$ cat config.mk
export PLATFORM = asap7
export DESIGN_NAME = accumulator_sequencer
export DESIGN_NICKNAME = d
export VERILOG_FILES = /design/src/rtl/accumulator_sequencer.sv
export SDC_FILE = /design/constraint.sdc
export NUM_CORES = 1
export LEC_CHECK = 0
export ABC_CLOCK_PERIOD_IN_PS = 340
export BUFFER_PORTS_ARGS = -buffer_cell BUFx4_ASAP7_75t_R
export CORE_MARGIN = 0.75
export CORE_UTILIZATION = 40
export CORNER = BC
export DETAILED_ROUTE_END_ITERATION = 16
export GPL_TIMING_DRIVEN = 1
export PLACE_DENSITY = 0.67
export SLEW_MARGIN = 0
export SYNTH_ARGS = -nofsm -noshare
export SYNTH_HDL_FRONTEND = slang
export SYNTH_SLANG_ARGS = --single-unit
$ cat constraint.sdc
# times in ps, capacitances in fF
create_clock -name clock -period 340 [get_ports clock]
set_input_delay 68 -clock clock [delete_from_list [all_inputs] [get_ports clock]]
set_output_delay 68 -clock clock [all_outputs]
set_load 1 [all_outputs]
$ cat src/rtl/accumulator_sequencer.sv
// Accumulator sequencer: drives the external 8-bit adder_subtractor and folds its result into an accumulator.
// Optional build macro ACC_SATURATION_EN clamps ADD/SUB results on signed overflow instead of wrapping.
module accumulator_sequencer #(
  parameter int WIDTH = 8
) (
  input  logic             clock,
  input  logic             reset_n,
  input  logic             cmd_valid,
  output logic             cmd_ready,
  input  logic [1:0]       cmd_op,
  input  logic [WIDTH-1:0] cmd_data,
  output logic [WIDTH-1:0] factor_a,
  output logic [WIDTH-1:0] factor_b,
  output logic             operation,
  input  logic [WIDTH-1:0] result,
  output logic [WIDTH-1:0] accumulator,
  output logic             done,
  output logic             flag_zero,
  output logic             flag_negative,
  output logic             flag_overflow
);

  localparam logic [1:0] S_IDLE  = 2'd0;
  localparam logic [1:0] S_EXEC  = 2'd1;
  localparam logic [1:0] S_WRITE = 2'd2;

  localparam logic [1:0] OP_LOAD  = 2'b00;
  localparam logic [1:0] OP_ADD   = 2'b01;
  localparam logic [1:0] OP_SUB   = 2'b10;
  localparam logic [1:0] OP_CLEAR = 2'b11;

  logic [1:0]       state_q, state_d;
  logic [1:0]       op_q, op_d;
  logic [WIDTH-1:0] fb_q, fb_d;
  logic             sub_q, sub_d;
  logic [WIDTH-1:0] acc_q, acc_d;
  logic             ovf_q, ovf_d;

  logic             a_msb, b_msb, r_msb;
  logic             arith_ovf;
  logic [WIDTH-1:0] arith_val;

  assign a_msb = acc_q[WIDTH-1];
  assign b_msb = fb_q[WIDTH-1];
  assign r_msb = result[WIDTH-1];

  // Subtraction overflows only when the operand signs differ; addition only when they match.
  assign arith_ovf = (sub_q ? (a_msb != b_msb) : (a_msb == b_msb)) && (r_msb != a_msb);

`ifdef ACC_SATURATION_EN
  logic [WIDTH-1:0] sat_val;
  assign sat_val   = a_msb ? {1'b1, {(WIDTH-1){1'b0}}} : {1'b0, {(WIDTH-1){1'b1}}};
  assign arith_val = arith_ovf ? sat_val : result;
`else
  assign arith_val = result;
`endif

  always_comb begin
    state_d = state_q;
    op_d    = op_q;
    fb_d    = fb_q;
    sub_d   = sub_q;
    acc_d   = acc_q;
    ovf_d   = ovf_q;
    case (state_q)
      S_IDLE: begin
        if (cmd_valid) begin
          op_d    = cmd_op;
          fb_d    = cmd_data;
          sub_d   = (cmd_op == OP_SUB);
          state_d = S_EXEC;
        end
      end
      S_EXEC: begin
        case (op_q)
          OP_LOAD:  begin acc_d = fb_q;      ovf_d = 1'b0;      end
          OP_ADD,
          OP_SUB:   begin acc_d = arith_val; ovf_d = arith_ovf; end
          OP_CLEAR: begin acc_d = '0;        ovf_d = 1'b0;      end
          default:  begin acc_d = acc_q;     ovf_d = ovf_q;     end
        endcase
        state_d = S_WRITE;
      end
      S_WRITE: state_d = S_IDLE;
      default: state_d = S_IDLE;
    endcase
  end

  always_ff @(posedge clock or negedge reset_n) begin
    if (!reset_n) begin
      state_q <= S_IDLE;
      op_q    <= OP_LOAD;
      fb_q    <= '0;
      sub_q   <= 1'b0;
      acc_q   <= '0;
      ovf_q   <= 1'b0;
    end else begin
      state_q <= state_d;
      op_q    <= op_d;
      fb_q    <= fb_d;
      sub_q   <= sub_d;
      acc_q   <= acc_d;
      ovf_q   <= ovf_d;
    end
  end

  assign cmd_ready     = (state_q == S_IDLE);
  assign done          = (state_q == S_WRITE);
  assign factor_a      = acc_q;
  assign factor_b      = fb_q;
  assign operation     = sub_q;
  assign accumulator   = acc_q;
  assign flag_zero     = (acc_q == '0);
  assign flag_negative = acc_q[WIDTH-1];
  assign flag_overflow = ovf_q;

endmodule

==> flow_summary.yaml, run 1 <==
clock_network:
  cts_hold_buf: 0
  cts.repair.resized: 0
  cts_setup_buffers: 0
  htree_num_levels: 1
  clock_latency_ps: 35
  clock_path_buffers: 2
  cts_tree: "built"
  numClockSinks: 22
  ctsRootBufferMaster: "BUFx2"
  path_clk_slew_ps: 27
  tritoncts.num_buffers: 3
sta:
  fin_crit_sh_pct: 66.08
  fmax_mhz: 4451
  finalSetupViolCount: 0
  skew_ps: 2.714
  drv_slew: 0
  setup_tns_ps: 0
  slew-limit-headroom_pct: 53.76
  tightestPinTransition_ps: 148.0
  rsz0062_at_grt: "false"
  hold_violations: 0
  fin_crit_ps: 224.7
critical_path:
  worstPathArrival_ps: 157
  end_kind: "output port"
  start_kind: "flop"
  r2r_setup_slack_ps: 157
  timing.rr.start: "state_q[0]$_DFFE_PN0P_"
  cp.required_ps: 272
  reg2reg_depth: 2
  crit_type: "reg -> out"
  rr_endpoint: "operation$_DFFE_PN0P_"
  crit_fanout: 3
logic_synthesis:
  ys_top_cells_by_area: "DFFASRHQNx1 45%, AND2x2 8.4%, OA22x2 6.2%"
  synth_cells: 136
  syn-cell-area_sq_um: 18.68
  async_flop_share_pct: 100.0
  syn_area_per_cell_sq_um: 0.1373
  synth_cell_types: 25
  ys_seq_elements: 22
  synth_flop_cell: "DFFASRHQNx1"
  synth.largest_area_cell: "DFFASRHQNx1"
  synth_top_area_share_pct: 44.65
  synthTopCellsByCount: "22 x DFFASRHQNx1, 21 x INVx1, 18 x AND2x2"
  synth_most_common_cell: "DFFASRHQNx1"
  yosys_warnings: 1
  seq_area_frac_synth_pct: 44.65
finish:
  layout-drive-gt1-share_pct: 51.02
  nNetsFinal: 218
  syn2layout_area_growth_pct: 33.80
  final_util_pct: 54.41
  regArea_sq_um: 8.340
  antenna_cells: 0
  fillers: 263
  multi_input_area_sq_um: 7.727
  fin_area_sq_um: 24.99
drt:
  first_pass_iters: 2
  wl_m2_um: 126
  routedWlPerCell_um: 1.398
  vias_per_cell: 5.398
  vias: 1328
  m4WireLength_um: 44
  drtAntennaViolNets: 0
  drc: 0
  drt_iter0_markers: 17
  wl_m3_um: 154
  routed_wl_um: 344
  highest_layer: "M5"
grt:
  grt_max_degree: 24
  grt_remaining_overflow: 0
  grt_pass1_vias: 1335
  grt_pass1_wl_um: 575
  grt_use_total_pct: 6.549
floorplanning:
  num_rows: 25
  fp.dieW_um: 8.333
  core_area_sq_um: 45.93
  start_util_pct: 40.67
  pin_count: 51
  dieHeight_um: 8.333
  dieArea_sq_um: 69.44
flow_run:
  cap_violations: 0
power_and_ir_drop:
  power.leakage_nw: 12.54
  power.density_mw_per_mm2: 18340
  ir_drop_v: 0.002805
place:
  dp_hpwl_um: 277.8
  gp_congestion: 0.5100
  io_buffer_count: 50
  place_area_sq_um: 24.60
outcome:
  status: "complete, no violations"
min_path:
  min_path_type: "in -> async"
[report_power, final]
part           leakage [nW]  internal (mW)  switching, mW
sequential             2.56          0.133         0.0295
combinational          9.70          0.154         0.0871
clock                 0.283         0.0253         0.0293
[through the flow]
stage | total power [mW] | std cells | hold WS, ps | worst slack, ps
after floorplan | 0.3271 | 157 | 37.26 | 177.6
after global placement | 0.4072 | 242 | 39.02 | 134.7
after detailed placement | 0.4091 | 242 | 40.02 | 132.7
after CTS | 0.4623 | 246 | 35.49 | 113.6
after global routing | 0.4767 | 246 | 33.97 | 108.5
final | 0.4584 | 246 | 34.14 | 115.3
[critical path: stages (launching register included)]
cell and delay, ps:
DFFASRHQNx1 50, AND4x1 24, AND5x1 30, BUFx4 18
[sequential cells by signal, indices dropped and copies added, names as in the netlist]
| signal | cells |
|---|---|
| flag_overflow | 1 |
| state_q | 2 |
| accumulator | 8 |
| factor_b | 8 |
| operation | 1 |
| op_q | 2 |
[worst max path at each step]
stage | start | to | slack, ps | cells past startpoint
detailed placement | cmd_valid | operation$_DFFE_PN0P_ | 133 | 3
global placement | cmd_valid | factor_b[5]$_DFFE_PN0P_ | 135 | 3
floorplan | accumulator[7]$_DFFE_PN0P_ | flag_zero | 178 | 2
global route | accumulator[7]$_DFFE_PN0P_ | flag_zero | 109 | 3
CTS | accumulator[7]$_DFFE_PN0P_ | flag_zero | 114 | 3
finish | accumulator[7]$_DFFE_PN0P_ | flag_zero | 115 | 3
[cells in the final DEF, fill, tap and decap left out]
cell type and n:
AND2x2 18, AND3x1 1, AND4x1 1, AND5x1 1, AO21x1 11, AO21x2 7
BUFx2 3, BUFx4 50, BUFx8 1, DFFASRHQNx1 22, INVx1 21, INVx4 1
NAND2x1 1, NOR2x1 10, NOR2x2 1, OA21x2 10, OA22x2 8, OAI21x1 1
OAI22x1 1, OR2x2 1, OR3x1 2, TIEHIx1 22, XNOR2x1 2
[routing by layer]
metal  up-vias  GRT usage [%]
M6           0              0
M4          23          3.152
M7           -              0
M5           0          2.675
M1         521              -
M3          92          12.76
M2         692          13.55
[cell type report]
type,instances,area share (%)
flip-flops and latches,22,33.37
repair buffers,50,20.42
inverters,22,4.026
well taps,50,5.834
tie cells,22,3.851
clock buffers,4,1.575
multi-input cells,76,30.92
[cell families after synthesis]
family          share of synthesized area (%)
buf+inv                                 13.74
simple gates                            17.41
flops                                   44.65
xor+xnor                                1.874
other cells                            0.2342
compound gates                          22.09
Power figures use the tool's default switching activity.
==> inputs of run 2 (changes only) <==
--- a/config.mk
+++ b/config.mk
@@ -5,7 +5,7 @@
 export SDC_FILE = /design/constraint.sdc
 export NUM_CORES = 1
 export LEC_CHECK = 0
-export ABC_CLOCK_PERIOD_IN_PS = 340
+export ABC_CLOCK_PERIOD_IN_PS = 210
 export BUFFER_PORTS_ARGS = -buffer_cell BUFx4_ASAP7_75t_R
 export CORE_MARGIN = 0.75
 export CORE_UTILIZATION = 40
==> constraint.sdc (replaced) <==
# times in ps, capacitances in fF
create_clock -name clock -period 210 [get_ports clock]
set_input_delay 42 -clock clock [delete_from_list [all_inputs] [get_ports clock]]
set_output_delay 42 -clock clock [all_outputs]
set_load 1 [all_outputs]
==> run 2 against run 1 <==
Compared with the run above:
- sequential power is 58% higher
- wire length is 1.2% higher
- clock skew is 0.14 ps higher
- global-route usage hardly changed
- first-iteration DRC count is 59% higher
- sequential share of layout area stayed put
- die area stayed put
- via count is 0.75% lower
- final area stayed put
- critical path type unchanged
- critical endpoint unchanged
==> flow_summary.yaml, run 2 (synthesis gave the netlist of run 1 again) <==
clock_network:
  ctsRootBufferMaster: "BUFx2"
  cts_setup_buffers: 0
  clock_path_buffers: 2
  cts_hold_buf: 0
  numClockSinks: 22
  clock_latency_ps: 34
  cts_tree: "built"
  path_clk_slew_ps: 26
  htree_num_levels: 1
  tritoncts.num_buffers: 3
  cts.repair.resized: 0
finish:
  antenna_cells: 0
  final_common_cell: "BUFx4"
  fin_area_sq_um: 24.99
  syn2layout_area_growth_pct: 33.80
  final_cell_mix: "50 x BUFx4, 22 x DFFASRHQNx1, 22 x TIEHIx1"
  layout-drive-gt1-share_pct: 51.27
  nNetsFinal: 220
  fin_cells: 247
sta:
  hold_violations: 0
  fin_crit_sh_pct: 94.52
  worst_slack_ps: 11.51
  drv_slew: 0
  fin_crit_ps: 198.5
  hold_ws_ps: 9.509
  fmax_mhz: 5038
  tightestPinTransition_ps: 78.79
  skew_ps: 2.854
  finalSetupViolCount: 0
  slew-limit-headroom_pct: 75.38
  setup_tns_ps: 0
  rsz0062_at_grt: "false"
place:
  dp_hpwl_um: 284.9
  gp_congestion: 0.5016
  io_buffer_count: 50
  dp_cells: 244
  place_area_sq_um: 24.77
  preCtsSetupSlack_ps: 51.20
power_and_ir_drop:
  switching_power_mw: 0.2361
  ir_drop_v: 0.004988
  p_int_mw: 0.4866
  comb_power_share_pct: 55.3
  power_frac_seq_pct: 35.7
  clockPowerShare_pct: 9.0
  swShare_pct: 32.67
  power.leakage_nw: 12.53
  power.density_mw_per_mm2: 28920
critical_path:
  cp-endpoint: "flag_zero"
  worstPathArrival_ps: 156
  cp.required_ps: 168
  timing.rr.start: "op_q[0]$_DFFE_PN0P_"
  rr_endpoint: "flag_overflow$_DFFE_PN0P_"
  r2r_setup_slack_ps: 60
  crit_fanout: 3
  reg2reg_depth: 3
  crit_type: "reg -> out"
  start_kind: "flop"
  crit_start: "accumulator[7]$_DFFE_PN0P_"
  end_kind: "output port"
grt:
  grt_pass1_vias: 1330
  grt_max_degree: 24
  grt_remaining_overflow: 0
  grt_use_total_pct: 6.553
  grt_pass1_wl_um: 582
min_path:
  min_path_type: "in -> async"
drt:
  vias: 1318
  drtAntennaViolNets: 0
  drt_iter0_markers: 27
  vias_per_cell: 5.336
  first_pass_iters: 4
  drc: 0
  routed_wl_um: 348
  routedWlPerCell_um: 1.409
floorplanning:
  dieHeight_um: 8.333
  fp.dieW_um: 8.333
  start_util_pct: 40.67
  core_area_sq_um: 45.93
  num_rows: 25
  dieArea_sq_um: 69.44
  pin_count: 51
outcome:
  status: "complete, no violations"
flow_run:
  cap_violations: 0
## run 2: changes by cell type in the layout (fill, tap and decap cells not counted)
cell and delta:
BUFx8 -1, BUFx3 +2
## run 2: how the worst min path moves through the flow
stage	from	endpoint	cells after the start
6_report	reset_n	accumulator[0]$_DFFE_PN0P_	1
5_1_grt	reset_n	flag_overflow$_DFFE_PN0P_	1
4_1_cts	reset_n	flag_overflow$_DFFE_PN0P_	1
3_5_place_dp	flag_overflow$_DFFE_PN0P_	flag_overflow$_DFFE_PN0P_	1
3_3_place_gp	flag_overflow$_DFFE_PN0P_	flag_overflow$_DFFE_PN0P_	1
2_1_floorplan	reset_n	accumulator[0]$_DFFE_PN0P_	0
## run 2: cell type report
| type | count | area, sq um |
|---|---|---|
| fill | 276 | 20.94 |
| clock buffer | 3 | 0.2187 |
| tap | 50 | 1.458 |
| multi-input combinational | 76 | 7.727 |
| timing repair buffer | 52 | 5.278 |
| inverter | 22 | 1.006 |
| tie | 22 | 0.9623 |
| sequential | 22 | 8.340 |
## run 2: power by group through the flow
stage               clock, mW  sequential [mW]  combinational, mW
floorplan                   0            0.253              0.276
global placement            0            0.262              0.400
detailed placement          0            0.263              0.403
CTS                    0.0661            0.258              0.404
global route           0.0701            0.261              0.419
finish                 0.0649            0.258              0.400
## run 2: worst max-delay path: stages (launching register included)
cell and delay, ps:
DFFASRHQNx1 50, AND4x1 24, AND5x1 30, BUFx4 18
## run 2: layer usage
metal | vias up | global-route usage, % | wire [um]
M5 | 0 | 2.229 | 13
M6 | 0 | 0 | 0
M1 | 521 | - | -
M3 | 92 | 12.95 | 164
M7 | - | 0 | 0
M4 | 20 | 2.727 | 39
M2 | 685 | 14.17 | 132
## run 2: per-stage QoR
| stage | power (mW) | util [%] |
|---|---|---|
| 2_1_floorplan | 0.5295 | - |
| 3_3_place_gp | 0.6617 | 53.94 |
| 3_5_place_dp | 0.6664 | 53.94 |
| 4_1_cts | 0.7286 | 54.41 |
| 5_1_grt | 0.7508 | 54.41 |
| 6_report | 0.7227 | 54.41 |
==> inputs of run 3 (changes only) <==
--- a/config.mk
+++ b/config.mk
@@ -7,6 +7,7 @@
 export LEC_CHECK = 0
 export ABC_CLOCK_PERIOD_IN_PS = 210
 export BUFFER_PORTS_ARGS = -buffer_cell BUFx4_ASAP7_75t_R
+export CORE_ASPECT_RATIO = 0.8
 export CORE_MARGIN = 0.75
 export CORE_UTILIZATION = 40
 export CORNER = BC
==> run 3 against run 2 <==
Compared with the run above:
- sequential power about the same
- first-iteration DRC count unchanged
- setup slack worse by 0.073 ps
- utilization up 0.84 points
- clock power up 38%
- wire length down 1.1%
- maximum frequency about the same
- final cell count down 2.0%
- via count unchanged
- final area unchanged
- power up 3.2%
- count of clock-buffer cells in the layout up 1
==> flow_summary.yaml, run 3 (synthesis gave the netlist of run 1 again) <==
critical_path:
  crit_type: "reg -> out"
  worstPathArrival_ps: 157
  start_kind: "flop"
  cp_top_family: "simple AND/OR/NAND/NOR gates"
  slowest_stage: "DFFASRHQNx1"
  critPathBufInv: 1
  end_kind: "output port"
  path_cells: "AND4x1 > AND5x1 > BUFx4"
  cp.required_ps: 168
  cp_slowest_stage_delay_ps: 50
  crit_fanout: 3
drt:
  first_pass_iters: 3
  routedWlPerCell_um: 1.421
  routed_wl_um: 344
  wl_m2_um: 146
  drc: 0
  m4WireLength_um: 35
  drtAntennaViolNets: 0
  vias_per_cell: 5.446
  drt_iter0_markers: 27
  vias: 1318
  wl_m3_um: 151
min_path:
  min_path_type: "in -> async"
place:
  io_buffer_count: 50
  preCtsSetupSlack_ps: 52.76
  dp_hpwl_um: 274.3
  gp_congestion: 0.4860
  dp_cells: 238
  place_area_sq_um: 24.60
finish:
  syn2layout_area_growth_pct: 33.80
  final_cell_mix: "50 x BUFx4, 22 x DFFASRHQNx1, 22 x TIEHIx1"
  antenna_cells: 0
  final_common_cell: "BUFx4"
  fin_area_sq_um: 24.99
  final_util_pct: 55.25
  nNetsFinal: 220
  layout-drive-gt1-share_pct: 51.52
  fin_cells: 242
flow_run:
  cap_violations: 0
sta:
  slew-limit-headroom_pct: 75.69
  finalSetupViolCount: 0
  fin_crit_sh_pct: 94.55
  hold_violations: 0
  setup_tns_ps: 0
  drv_slew: 0
  fin_crit_ps: 198.6
  tightestPinTransition_ps: 77.79
  worst_slack_ps: 11.44
  hold_ws_ps: 8.567
  fmax_mhz: 5036
  skew_ps: 2.738
  rsz0062_at_grt: "false"
outcome:
  status: "complete, no violations"
grt:
  grt_remaining_overflow: 0
  grt_use_total_pct: 6.383
  grt_pass1_vias: 1318
  grt_pass1_wl_um: 593
  grt_max_degree: 24
clock_network:
  path_clk_slew_ps: 27
  numClockSinks: 22
  tritoncts.num_buffers: 3
  clock_latency_ps: 35
  ctsRootBufferMaster: "BUFx2"
  cts_tree: "built"
  cts_hold_buf: 0
  clock_path_buffers: 2
  cts_setup_buffers: 0
  cts.repair.resized: 0
  htree_num_levels: 1
power_and_ir_drop:
  ir_drop_v: 0.007591
  power.density_mw_per_mm2: 29830
  power.leakage_nw: 12.68
  p_total_mw: 0.7455
floorplanning:
  num_rows: 22
  fp.dieW_um: 9.139
  core_area_sq_um: 45.23
  start_util_pct: 41.30
  dieArea_sq_um: 69.56
  dieHeight_um: 7.611
  pin_count: 51
## run 3: cell count changes in the layout (fill, tap and decap cells not counted)
cell	delta
BUFx8	+1
## run 3: worst paths after layout
path,from,endpoint,slack [ps],depth (start not counted)
setup / recovery,accumulator[7]$_DFFE_PN0P_,flag_zero,11,3
hold / removal,reset_n,factor_b[1]$_DFFE_PN0P_,9,1
setup reg to reg,op_q[0]$_DFFE_PN0P_,flag_overflow$_DFFE_PN0P_,60,3
hold reg to reg,flag_overflow$_DFFE_PN0P_,flag_overflow$_DFFE_PN0P_,39,1
max in group asynchronous,reset_n,accumulator[0]$_DFFE_PN0P_,187,1
min in group clock,cmd_data[0],factor_b[0]$_DFFE_PN0P_,22,2
## run 3: cell type report
| type | count | area, sq um |
|---|---|---|
| Tie cell | 22 | 0.9623 |
| Fill cell | 249 | 20.24 |
| Sequential cell | 22 | 8.340 |
| Multi-Input combinational cell | 76 | 7.727 |
| Inverter | 22 | 1.006 |
| Timing Repair Buffer | 52 | 5.278 |
| Tap cell | 44 | 1.283 |
| Clock buffer | 4 | 0.3937 |
## run 3: layer usage
metal  up-vias  share of wire [%]  GRT usage [%]
M7           -                  0              0
M6           0                  0              0
M5           0                2.9          1.004
M4          19                 10          3.086
M3          85                 44          12.07
M2         691                 42          14.92
M1         523                  -              -
## run 3: where the power goes
part	leakage, nW	internal, mW	switching (mW)	total, mW
Combinational	9.84	0.251	0.148	0.399
Clock	0.283	0.0409	0.0485	0.0895
Sequential	2.56	0.216	0.0416	0.257
